--- src/rtl/mem_wb_stage_pkg.sv ---
`default_nettype none
// ============================================================================
// Module   : mem_wb_stage_pkg
// Purpose  : Shared encodings for the MEM-stage memory access / MEM-WB register.
// Revision : 1.0  initial release
// ============================================================================
package mem_wb_stage_pkg;

    localparam int DATA_W = 32;
    localparam int REG_W  = 5;

    // MemSize encodings; 2'b11 is treated as a word access.
    localparam logic [1:0] SZ_BYTE = 2'b00;
    localparam logic [1:0] SZ_HALF = 2'b01;
    localparam logic [1:0] SZ_WORD = 2'b10;

    // MemtoReg encodings consumed by the write-back mux.
    localparam logic [1:0] WB_SEL_ALU = 2'b00;
    localparam logic [1:0] WB_SEL_MEM = 2'b01;

    typedef enum logic [0:0] {
        ST_IDLE = 1'b0,
        ST_WAIT = 1'b1
    } mem_state_t;

    function automatic logic is_aligned(input logic [1:0] size, input logic [1:0] addr_lo);
        logic ok;
        case (size)
            SZ_BYTE: ok = 1'b1;
            SZ_HALF: ok = ~addr_lo[0];
            default: ok = (addr_lo == 2'b00);
        endcase
        return ok;
    endfunction

endpackage
`default_nettype wire

--- src/rtl/mem_wb_stage_load_align.sv ---
`default_nettype none
// ============================================================================
// Module   : mem_load_align
// Purpose  : Little-endian lane select and sign/zero extension of load data.
// Revision : 1.0  initial release
// ============================================================================
module mem_load_align
    import mem_wb_stage_pkg::*;
(
    input  logic [31:0] rdata,
    input  logic [1:0]  addr_lo,
    input  logic [1:0]  size,
    input  logic        is_unsigned,
    output logic [31:0] load_data
);

    logic [7:0]  w_byte;
    logic [15:0] w_half;

    always_comb begin
        w_byte = 8'h00;
        case (addr_lo)
            2'd0:    w_byte = rdata[7:0];
            2'd1:    w_byte = rdata[15:8];
            2'd2:    w_byte = rdata[23:16];
            default: w_byte = rdata[31:24];
        endcase
        w_half = addr_lo[1] ? rdata[31:16] : rdata[15:0];
    end

    always_comb begin
        load_data = rdata;
        case (size)
            SZ_BYTE: load_data = {{24{~is_unsigned & w_byte[7]}}, w_byte};
            SZ_HALF: load_data = {{16{~is_unsigned & w_half[15]}}, w_half};
            default: load_data = rdata;
        endcase
    end

endmodule
`default_nettype wire

--- src/rtl/mem_wb_stage.sv ---
`default_nettype none
// ============================================================================
// Module   : mem_wb_stage
// Purpose  : MEM-stage data-memory access with stall handshake, fused with
//            the MEM/WB pipeline register.
// Revision : 1.0  initial release
// ============================================================================
module mem_wb_stage
    import mem_wb_stage_pkg::*;
(
    input  logic        clk,
    input  logic        rst_n,
    input  logic        MEM_valid,
    input  logic [31:0] MEM_ALUout,
    input  logic [31:0] MEM_WriteData,
    input  logic        MEM_MemRead,
    input  logic        MEM_MemWrite,
    input  logic [1:0]  MEM_MemSize,
    input  logic        MEM_MemUnsigned,
    input  logic [1:0]  MEM_MemtoReg,
    input  logic        MEM_RegWrite,
    input  logic [4:0]  MEM_WriteReg,
    output logic        dmem_req,
    output logic        dmem_we,
    output logic [31:0] dmem_addr,
    output logic [3:0]  dmem_be,
    output logic [31:0] dmem_wdata,
    input  logic [31:0] dmem_rdata,
    input  logic        dmem_ack,
    output logic        mem_stall,
    output logic [31:0] WB_ALUout,
    output logic [31:0] WB_MemReadData,
    output logic [1:0]  WB_MemtoReg,
    output logic        WB_RegWrite,
    output logic [4:0]  WB_WriteReg,
    output logic        WB_valid,
    output logic        WB_misalign
);

    mem_state_t  r_state;

    logic [1:0]  w_addr_lo;
    logic        w_mem_op;
    logic        w_aligned;
    logic        w_access;
    logic        w_misalign;
    logic        w_req;
    logic        w_stall;
    logic [3:0]  w_be;
    logic [31:0] w_wdata;
    logic [31:0] w_load_data;

    logic [31:0] r_wb_aluout;
    logic [31:0] r_wb_rdata;
    logic [1:0]  r_wb_memtoreg;
    logic        r_wb_regwrite;
    logic [4:0]  r_wb_writereg;
    logic        r_wb_valid;
    logic        r_wb_misalign;

    assign w_addr_lo  = MEM_ALUout[1:0];
    assign w_mem_op   = MEM_valid & (MEM_MemRead | MEM_MemWrite);
    assign w_aligned  = is_aligned(MEM_MemSize, w_addr_lo);
    assign w_access   = w_mem_op & w_aligned;
    assign w_misalign = w_mem_op & ~w_aligned;

    // Gated by rst_n so the request drops the instant reset asserts.
    assign w_req   = rst_n & (((r_state == ST_IDLE) & w_access) | (r_state == ST_WAIT));
    assign w_stall = w_req & ~dmem_ack;

    always_comb begin
        w_be    = 4'b1111;
        w_wdata = MEM_WriteData;
        case (MEM_MemSize)
            SZ_BYTE: begin
                w_be    = 4'b0001 << w_addr_lo;
                w_wdata = {4{MEM_WriteData[7:0]}};
            end
            SZ_HALF: begin
                w_be    = 4'b0011 << w_addr_lo;
                w_wdata = {2{MEM_WriteData[15:0]}};
            end
            default: begin
                w_be    = 4'b1111;
                w_wdata = MEM_WriteData;
            end
        endcase
    end

    assign dmem_req   = w_req;
    assign dmem_we    = w_req & MEM_MemWrite;
    assign dmem_addr  = w_req ? {MEM_ALUout[31:2], 2'b00} : 32'h0;
    assign dmem_be    = w_req ? w_be : 4'b0000;
    assign dmem_wdata = w_req ? w_wdata : 32'h0;
    assign mem_stall  = w_stall;

    mem_load_align u_load_align (
        .rdata       (dmem_rdata),
        .addr_lo     (w_addr_lo),
        .size        (MEM_MemSize),
        .is_unsigned (MEM_MemUnsigned),
        .load_data   (w_load_data)
    );

    always_ff @(posedge clk or negedge rst_n) begin
        if (!rst_n) begin
            r_state <= ST_IDLE;
        end else begin
            case (r_state)
                ST_IDLE: if (w_access && !dmem_ack) r_state <= ST_WAIT;
                ST_WAIT: if (dmem_ack)              r_state <= ST_IDLE;
                default:                            r_state <= ST_IDLE;
            endcase
        end
    end

    // A stalled cycle inserts a bubble; data fields hold their last values.
    always_ff @(posedge clk or negedge rst_n) begin
        if (!rst_n) begin
            r_wb_aluout   <= 32'h0;
            r_wb_rdata    <= 32'h0;
            r_wb_memtoreg <= WB_SEL_ALU;
            r_wb_regwrite <= 1'b0;
            r_wb_writereg <= 5'd0;
            r_wb_valid    <= 1'b0;
            r_wb_misalign <= 1'b0;
        end else if (!w_stall) begin
            r_wb_aluout   <= MEM_ALUout;
            r_wb_rdata    <= (w_access & MEM_MemRead) ? w_load_data : 32'h0;
            r_wb_memtoreg <= MEM_MemtoReg;
            r_wb_regwrite <= MEM_RegWrite & ~w_misalign;
            r_wb_writereg <= MEM_WriteReg;
            r_wb_valid    <= MEM_valid;
            r_wb_misalign <= w_misalign;
        end else begin
            r_wb_regwrite <= 1'b0;
            r_wb_valid    <= 1'b0;
            r_wb_misalign <= 1'b0;
        end
    end

    assign WB_ALUout      = r_wb_aluout;
    assign WB_MemReadData = r_wb_rdata;
    assign WB_MemtoReg    = r_wb_memtoreg;
    assign WB_RegWrite    = r_wb_regwrite;
    assign WB_WriteReg    = r_wb_writereg;
    assign WB_valid       = r_wb_valid;
    assign WB_misalign    = r_wb_misalign;

endmodule
`default_nettype wire

--- config.mk ---
export PLATFORM = asap7
export DESIGN_NAME = mem_wb_stage
export DESIGN_NICKNAME = d
export VERILOG_FILES = /design/src/rtl/mem_wb_stage_pkg.sv /design/src/rtl/mem_wb_stage_load_align.sv /design/src/rtl/mem_wb_stage.sv
export SDC_FILE = /design/constraint.sdc
export NUM_CORES = 1
export LEC_CHECK = 0
export ABC_AREA = 1
export BUFFER_PORTS_ARGS = -buffer_cell BUFx3_ASAP7_75t_R
export CAP_MARGIN = 20
export CORE_UTILIZATION = 46
export CORNER = TC
export DETAILED_ROUTE_END_ITERATION = 10
export PLACE_DENSITY = 0.79
export SETUP_SLACK_MARGIN = 5.0
export SLEW_MARGIN = 20
export SYNTH_ARGS = -nofsm -noshare
export SYNTH_HDL_FRONTEND = slang
export SYNTH_SLANG_ARGS = --single-unit
export TNS_END_PERCENT = 1
--- constraint.sdc ---
# times in ps, capacitances in fF
create_clock -name clk -period 270 [get_ports clk]
set_clock_uncertainty 20 [all_clocks]
set_input_delay 40.5 -clock clk [delete_from_list [all_inputs] [get_ports clk]]
set_output_delay 40.5 -clock clk [all_outputs]
set_load 10 [all_outputs]
# After elaboration in Yosys (flattened, before gate mapping)
# Cells that the tools add are included.
# word_totals
register_bits	75
out_inout_bits	145
word_cells	52
# classes
n_eq_ne	3
n_shift	2
mux	16
bitwise	19
n_reduce_logical	4
# ops
cell	n
$pmux W32 S2	2
$mux W32	3
$pmux W8 S3	1
$mux W16	1
$and A1 B1 Y1	11
$pmux W4 S2	1
$not A1 Y1	6
$mux W1	5
$eq A2 B1 Y1 const B	2
$logic_not A2 Y1	2
$mux W4	1
$pmux W1 S2	2
$shl A1 B2 Y4 const A	1
$shl A2 B2 Y4 const A	1
$eq A2 B2 Y1 const B	1
$or A1 B1 Y1	2
$logic_and A1 B1 Y1	1
$logic_not A1 Y1	1

# Longest topological paths before layout
# Gate-level depths: netlist of the first run.
# depth
ltp_word	8
depth_mapped	10
mapped_depth_nobuf	8

# Cells and area by module
# Synthesis of the first run repeated with hierarchy kept, for this count alone.
# hier_totals
cells_unflattened	782
area_unflattened_um2	99.129
# modules_own_cells
module	n_inst	cells_per_inst	area_each_um2	seq_area_each_um2
mem_wb_stage	1	624	83.077	28.431
mem_load_align	1	158	16.053	0.000

# Worst setup path after synthesis of the first run
# OpenSTA, ideal clock, no wires.
# synth_timing
path_type	input to output
start	input port MEM_ALUout[0]
end	output port dmem_addr[15]
arrival_time_ps	264.9
setup_slack_ps	-55.4
path_stages	7
n_path_buf	3
cell_sequence	BUFx3 > OAI21x1 > NAND2x2 > OAI21x1 > BUFx2 > BUFx2 > AND3x1
# synth_via
elab_chain_cells	7
elab_cells_between_ends	8
cone_classes	2 x mux; 5 x bitwise; 1 x reduce/logical
# synth_lines
item	line	rtl
from (decl)	mem_wb_stage.sv:14	input logic [31:0] MEM_ALUout,
$logic_not A2 Y1 / $not A1 Y1 (equally long branches)	mem_wb_stage_pkg.sv:31, mem_wb_stage_pkg.sv:30	
$pmux W1 S2 *	mem_wb_stage_pkg.sv:28	case (size)
$and A1 B1 Y1 *	mem_wb_stage.sv:64	assign w_access = w_mem_op & w_aligned;
$and A1 B1 Y1 *	mem_wb_stage.sv:68	assign w_req = rst_n & (((r_state == ST_IDLE) & w_access) | (r_state == ST_WAIT));
$or A1 B1 Y1 *	mem_wb_stage.sv:68	
$and A1 B1 Y1 *	mem_wb_stage.sv:68	
$mux W32 *	mem_wb_stage.sv:92	assign dmem_addr = w_req ? {MEM_ALUout[31:2], 2'b00} : 32'h0;
to (decl)	mem_wb_stage.sv:25	output logic [31:0] dmem_addr,
# Every way passes the cells marked *; elsewhere a longest branch is shown, timed or not.

# Final worst setup path of the first run
# layout_timing
start	register r_state
end	output port dmem_addr[12]
# layout_via
elab_chain_cells	5
# layout_lines
item	line	rtl
from (decl)	mem_wb_stage.sv:40	mem_state_t r_state;
from (signal assigned)	mem_wb_stage.sv:107	r_state <= ST_IDLE;
from (signal assigned)	mem_wb_stage.sv:110	ST_IDLE: if (w_access && !dmem_ack) r_state <= ST_WAIT;
from (signal assigned)	mem_wb_stage.sv:111	ST_WAIT: if (dmem_ack) r_state <= ST_IDLE;
$not A1 Y1	n/a	
$and A1 B1 Y1	mem_wb_stage.sv:68	
$or A1 B1 Y1 *	mem_wb_stage.sv:68	
$and A1 B1 Y1 *	mem_wb_stage.sv:68	
$mux W32 *	mem_wb_stage.sv:92	
# Marks and branches as above.

==> impl_metrics.ini, run 1 <==
[outcome]
status = finished with violations
violations = negative setup slack

[timing]
fmax_mhz = 3040
setup_viol = 140
timing.final.ws_setup_ps = -59.2
slew_headroom = 0.721
hold_ws_ps = 3.22
final_hold_viol_count = 0
rsz0062_at_grt = true
period_share = 1.22
finalCriticalPeriod_ps = 329
final_max_slew_viol_count = 0
tightest_slew_ps = 89.4

[layout]
final_area_sq_um = 138
layout_commonest_cell = BUFx3
area_growth_syn_to_layout_pct = 62.8
nNetsFinal = 1292
layoutNonFillerInstCount = 1284
layout-drive-gt1-share = 0.486
n_antenna_cell = 0
layout_common_cells = 252 x BUFx3, 155 x NAND2x1, 109 x INVx1, 107 x BUFx2

[power_and_ir_drop]
combPwrFrac = 0.524
p_seq_frac = 0.254
netSwitchingPower_uw = 451
p_int_uw = 556
p_sw_frac = 0.448
ir_drop_mv = 3.09
power.leakage_nw = 135
p_per_area_nw_per_um2 = 7290
power_frac_clock = 0.222

[grt]
grt_use_total = 0.136
grt_pass1_wl_um = 4180
grt_pass1_vias = 7951
grt_max_degree = 27
overflow = 0

[synthesis]
synth_ff_type = DFFASRHQNx1
synth_area_leaders = DFFASRHQNx1 33%, NAND2x1 16%, NAND3x1 6.8%
yosysTopAreaCell = DFFASRHQNx1
synth_top_area_frac = 0.335
yosys_warnings = 1
ys_types = 25
ys_seq_elements = 75
synth.yosys.seq_area_share = 0.335
syn_area_sq_um = 84.9
synthCells = 693
syn_avg_cell_area_sq_um = 0.123
postSynth.asyncResetShare = 1.00

[critical_path]
cp_slowest_cell = DFFASRHQNx1
cp_num_buf_inv = 2
cp.arrival_ps = 269
crit_type = reg2out
cp-start-kind = register
critPathMostFrequentCell = BUFx6f
cp_max_fo = 18
critPathMaxStageDelay_ps = 70
critPathTopFamily = flip-flops
endpoint_kind = primary output
crit_chain = OAI21x1, BUFx6f, AND3x1, BUFx6f
required_ps = 210

[detailed_routing]
wl_um = 2730
drtPass1Iterations = 4
dr.first_iter.drc_count = 106
viasPerCell = 6.37
ant_nets = 0
routedWlPerCell_um = 2.12
drc = 0
dr_total_vias = 8183

[clock_tree]
cts_tree = built
clk_latency_ps = 64
clkSinkCount = 75
h-tree-depth = 3
cts_buffers = 9
root_buffer = BUFx4
cts.path.max_buffers = 2
path_clk_slew_ps = 26

[run]
max_cap_viol_count = 0

[place]
place_area_sq_um = 121
post-place-ws_ps = -26.3
dp.cells = 1155
gp_congestion = 0.578
io_buffers = 255
dpl.hpwl_um = 1880

[die]
start_util = 0.464
die_w_um = 15.6
core_area_sq_um = 183
die_h_um = 15.6
num_io_pins = 258
die_area_sq_um = 243
num_rows = 50

[min_path]
worstHoldPathType = in2reg
[stage by stage]
step	setup TNS [ps]	power, mW	util
floorplan	-773	0.577	-
global placement	-2538	0.720	0.663
detailed placement	-2771	0.722	0.663
CTS	-4079	0.997	0.751
global route	-5251	1.03	0.756
finish	-4439	1.01	0.756
[routing by layer]
layer  GRT usage  wire length [um]  up-vias
M1             -                 -     3048
M2         0.282               877     4310
M3         0.287              1370      671
M4        0.0457               332      154
M5        0.0455               145        0
M6             0                 0        0
M7             0                 0        -
[Yosys cell counts (5+ instances only)]
cell type / n
NAND2x1: 156
INVx1: 111
DFFASRHQNx1: 75
AND3x1: 46
AOI21x1: 42
OAI21x1: 42
AND2x2: 41
NAND3x1: 36
BUFx2: 35
NOR2x1: 23
NAND2x2: 21
AO21x1: 16
OA21x2: 10
BUFx3: 9
OAI22x1: 7
AO22x1: 5
[final cells by class]
class | instances | area [sq um]
inverter | 112 | 4.97
tie | 77 | 3.37
timing repair buffer | 449 | 46.0
clock buffer | 11 | 1.30
multi-input combinational | 455 | 50.9
clock inverter | 5 | 0.423
tap | 100 | 2.92
sequential | 75 | 28.4
fill | 811 | 44.7
[tightest hold or removal path, delay by kind of cell]
family	cells	cell delay [ps]
buf+inv	1	17
simple gates	2	25
compound gates	2	23
[registers in the layout (all words and copies together), names as in the netlist]
name            flops
WB_ALUout          32
WB_MemReadData     32
WB_WriteReg         5
WB_MemtoReg         2
WB_RegWrite         1
WB_misalign         1
WB_valid            1
r_state             1
[final timing paths]
kind                                        start                 end  slack [ps]  cells past startpoint
min in group asynchronous                   rst_n   WB_MemReadData[1]          13                      4
worst max register to register            r_state  WB_MemReadData[16]         -26                      7
worst min-delay path                dmem_rdata[1]   WB_MemReadData[1]           3                      5
max in group asynchronous                   rst_n       WB_ALUout[11]         138                      5
worst min register to register  WB_MemReadData[4]   WB_MemReadData[4]          52                      3
worst max-delay path                      r_state       dmem_addr[12]         -59                      4
[kinds of logic (layout without fill, tap and decap cells)]
family          Yosys count  in the layout  synth area share
buf+inv                 161            577             0.107
compound gates          128            128             0.174
flops                    75             75             0.335
other cells               2             77           0.00103
simple gates            327            327             0.383
[repair_timing]
action,in CTS,in global routing
resized for setup,151,12
endpoints found under the setup margin,69,143
pin swaps,15,9
gates cloned,2,0
hold buffers,106,1
endpoints found under the hold margin,93,1
setup buffers,4,0
[power by group through the flow]
stage          sequential [mW]  combinational [mW]  clock, mW
6_report                 0.256               0.528      0.224
5_1_grt                  0.256               0.543      0.236
4_1_cts                  0.255               0.518      0.224
3_5_place_dp             0.262               0.460          0
3_3_place_gp             0.262               0.458          0
2_1_floorplan            0.262               0.315          0
Power figures use the tool's default switching activity.
==> inputs of run 2 (changes only) <==
==> constraint.sdc (replaced) <==
# times in ps, capacitances in fF
create_clock -name clk -period 270 [get_ports clk]
set_clock_uncertainty 20 [all_clocks]
set_input_delay 40.5 -clock clk [delete_from_list [all_inputs] [get_ports clk]]
set_output_delay 40.5 -clock clk [all_outputs]
set_load 1 [all_outputs]
==> run 2 against run 1 <==
Compared with the run above:
- the flow still finishes with violations (negative setup slack)
- power decreased by 16%
- critical path type unchanged
- clock power increased by 4%
- largest power group unchanged
- first-iteration DRC count increased by 4.7%
- critical path depth unchanged
==> impl_metrics.ini, run 2 (synthesized netlist as in run 1, its figures left out) <==
[outcome]
status = finished with violations
violations = negative setup slack

[power_and_ir_drop]
power.leakage_nw = 110
ir_drop_mv = 3.05
p_per_area_nw_per_um2 = 6620

[die]
die_h_um = 15.6
start_util = 0.464
num_rows = 50
num_io_pins = 258
die_area_sq_um = 243
core_area_sq_um = 183
die_w_um = 15.6

[critical_path]
required_ps = 210
endpoint_kind = primary output
cp_max_fo = 31
critPathMaxStageDelay_ps = 73
crit_type = reg2out
cp_slowest_cell = DFFASRHQNx1
cp_num_buf_inv = 2
cp.arrival_ps = 261
critPathTopFamily = flip-flops
crit_chain = OAI21x1, BUFx6f, AND3x1, BUFx3
cp-start-kind = register

[layout]
nNetsFinal = 1280
multi_input_area_sq_um = 47.3
area_growth_syn_to_layout_pct = 50.5
fin_util = 0.698
regArea_sq_um = 28.4
n_antenna_cell = 0
layout_common_cells = 300 x BUFx3, 156 x NAND2x1, 112 x BUFx2, 110 x INVx1
layout_commonest_cell = BUFx3
layout-drive-gt1-share = 0.451
nFillCells = 890

[grt]
grt_pass1_vias = 7470
grt_max_degree = 71
overflow = 0
grt_use_total = 0.127
grt_pass1_wl_um = 3930

[timing]
period_share = 1.19
setup_viol = 69
fmax_mhz = 3110
timing.final.ws_setup_ps = -51.9
final_max_slew_viol_count = 0
tightest_slew_ps = 88.5
hold_ws_ps = 3.22
final_hold_viol_count = 0
slew_headroom = 0.723
rsz0062_at_grt = true
finalCriticalPeriod_ps = 322
setup-tns-final_ps = -2915

[clock_tree]
cts_tree = built
path_clk_slew_ps = 29
root_buffer = BUFx4
cts.path.max_buffers = 2
h-tree-depth = 3
clk_latency_ps = 67
cts_buffers = 9
clkSinkCount = 75

[place]
gp_congestion = 0.580
post-place-ws_ps = -16.7
dpl.hpwl_um = 1930
io_buffers = 255

[detailed_routing]
wl_um = 2560
routed-wl-m3_um = 1290
drc = 0
route.m4.wl_um = 337
routedWlPerCell_um = 2.01
dr_total_vias = 8031
drtPass1Iterations = 3
ant_nets = 0
drt-m2-wl_um = 836
viasPerCell = 6.31
dr.first_iter.drc_count = 111

[min_path]
worstHoldPathType = in2async

[run]
max_cap_viol_count = 0
[run 2: worst paths after layout]
kind / start / to / slack, ps / cells past startpoint
worst max-delay path: r_state / dmem_addr[17] / -52 / 4
worst min-delay path: rst_n / r_state / 3 / 3
worst max register to register: r_state / WB_ALUout[29] / 3 / 7
worst min register to register: WB_ALUout[4] / WB_ALUout[4] / 52 / 3
max in group asynchronous: rst_n / WB_MemtoReg[0] / 143 / 4
min in group clk: dmem_rdata[26] / WB_MemReadData[26] / 3 / 5
[run 2: layer usage]
metal | GRT usage | share of wire | vias to the layer above
M7 | 0 | 0 | -
M6 | 0 | 0 | 0
M5 | 0.0288 | 0.037 | 0
M4 | 0.0444 | 0.13 | 120
M3 | 0.269 | 0.50 | 679
M2 | 0.275 | 0.33 | 4208
M1 | - | - | 3024
[run 2: area by class of cell]
cell class / count / area share
Tap cell: 100 / 0.0228
Tie cell: 77 / 0.0264
Clock buffer: 10 / 0.00879
Multi-Input combinational cell: 455 / 0.370
Clock inverter: 6 / 0.0100
Timing Repair Buffer: 437 / 0.301
Inverter: 112 / 0.0386
Sequential cell: 75 / 0.223
[run 2: metrics by stage]
stage / instances / total power [mW] / instance area, sq um
after floorplan: 768 / 0.446 / 88.8
after global placement: 1142 / 0.585 / 117
after detailed placement: 1142 / 0.587 / 117
after CTS: 1270 / 0.845 / 128
after global routing: 1272 / 0.873 / 128
final: 1272 / 0.845 / 128
[run 2: worst min-delay path, delay by kind of cell]
family | cells | cell delay (ps)
buf+inv | 3 | 86
[run 2: where the power goes]
group | internal [mW] | switching [mW]
clock | 0.0908 | 0.141
combinational | 0.172 | 0.186
sequential | 0.249 | 0.00566
[run 2: repair_timing]
| action | in CTS | in global routing |
|---|---|---|
| hold buffers | 110 | 2 |
| endpoints found under the hold margin | 121 | 3 |
| setup buffers | 2 | 0 |
| pin swaps | 35 | 16 |
| resized for setup | 5 | 1 |
| endpoints found under the setup margin | 69 | 122 |
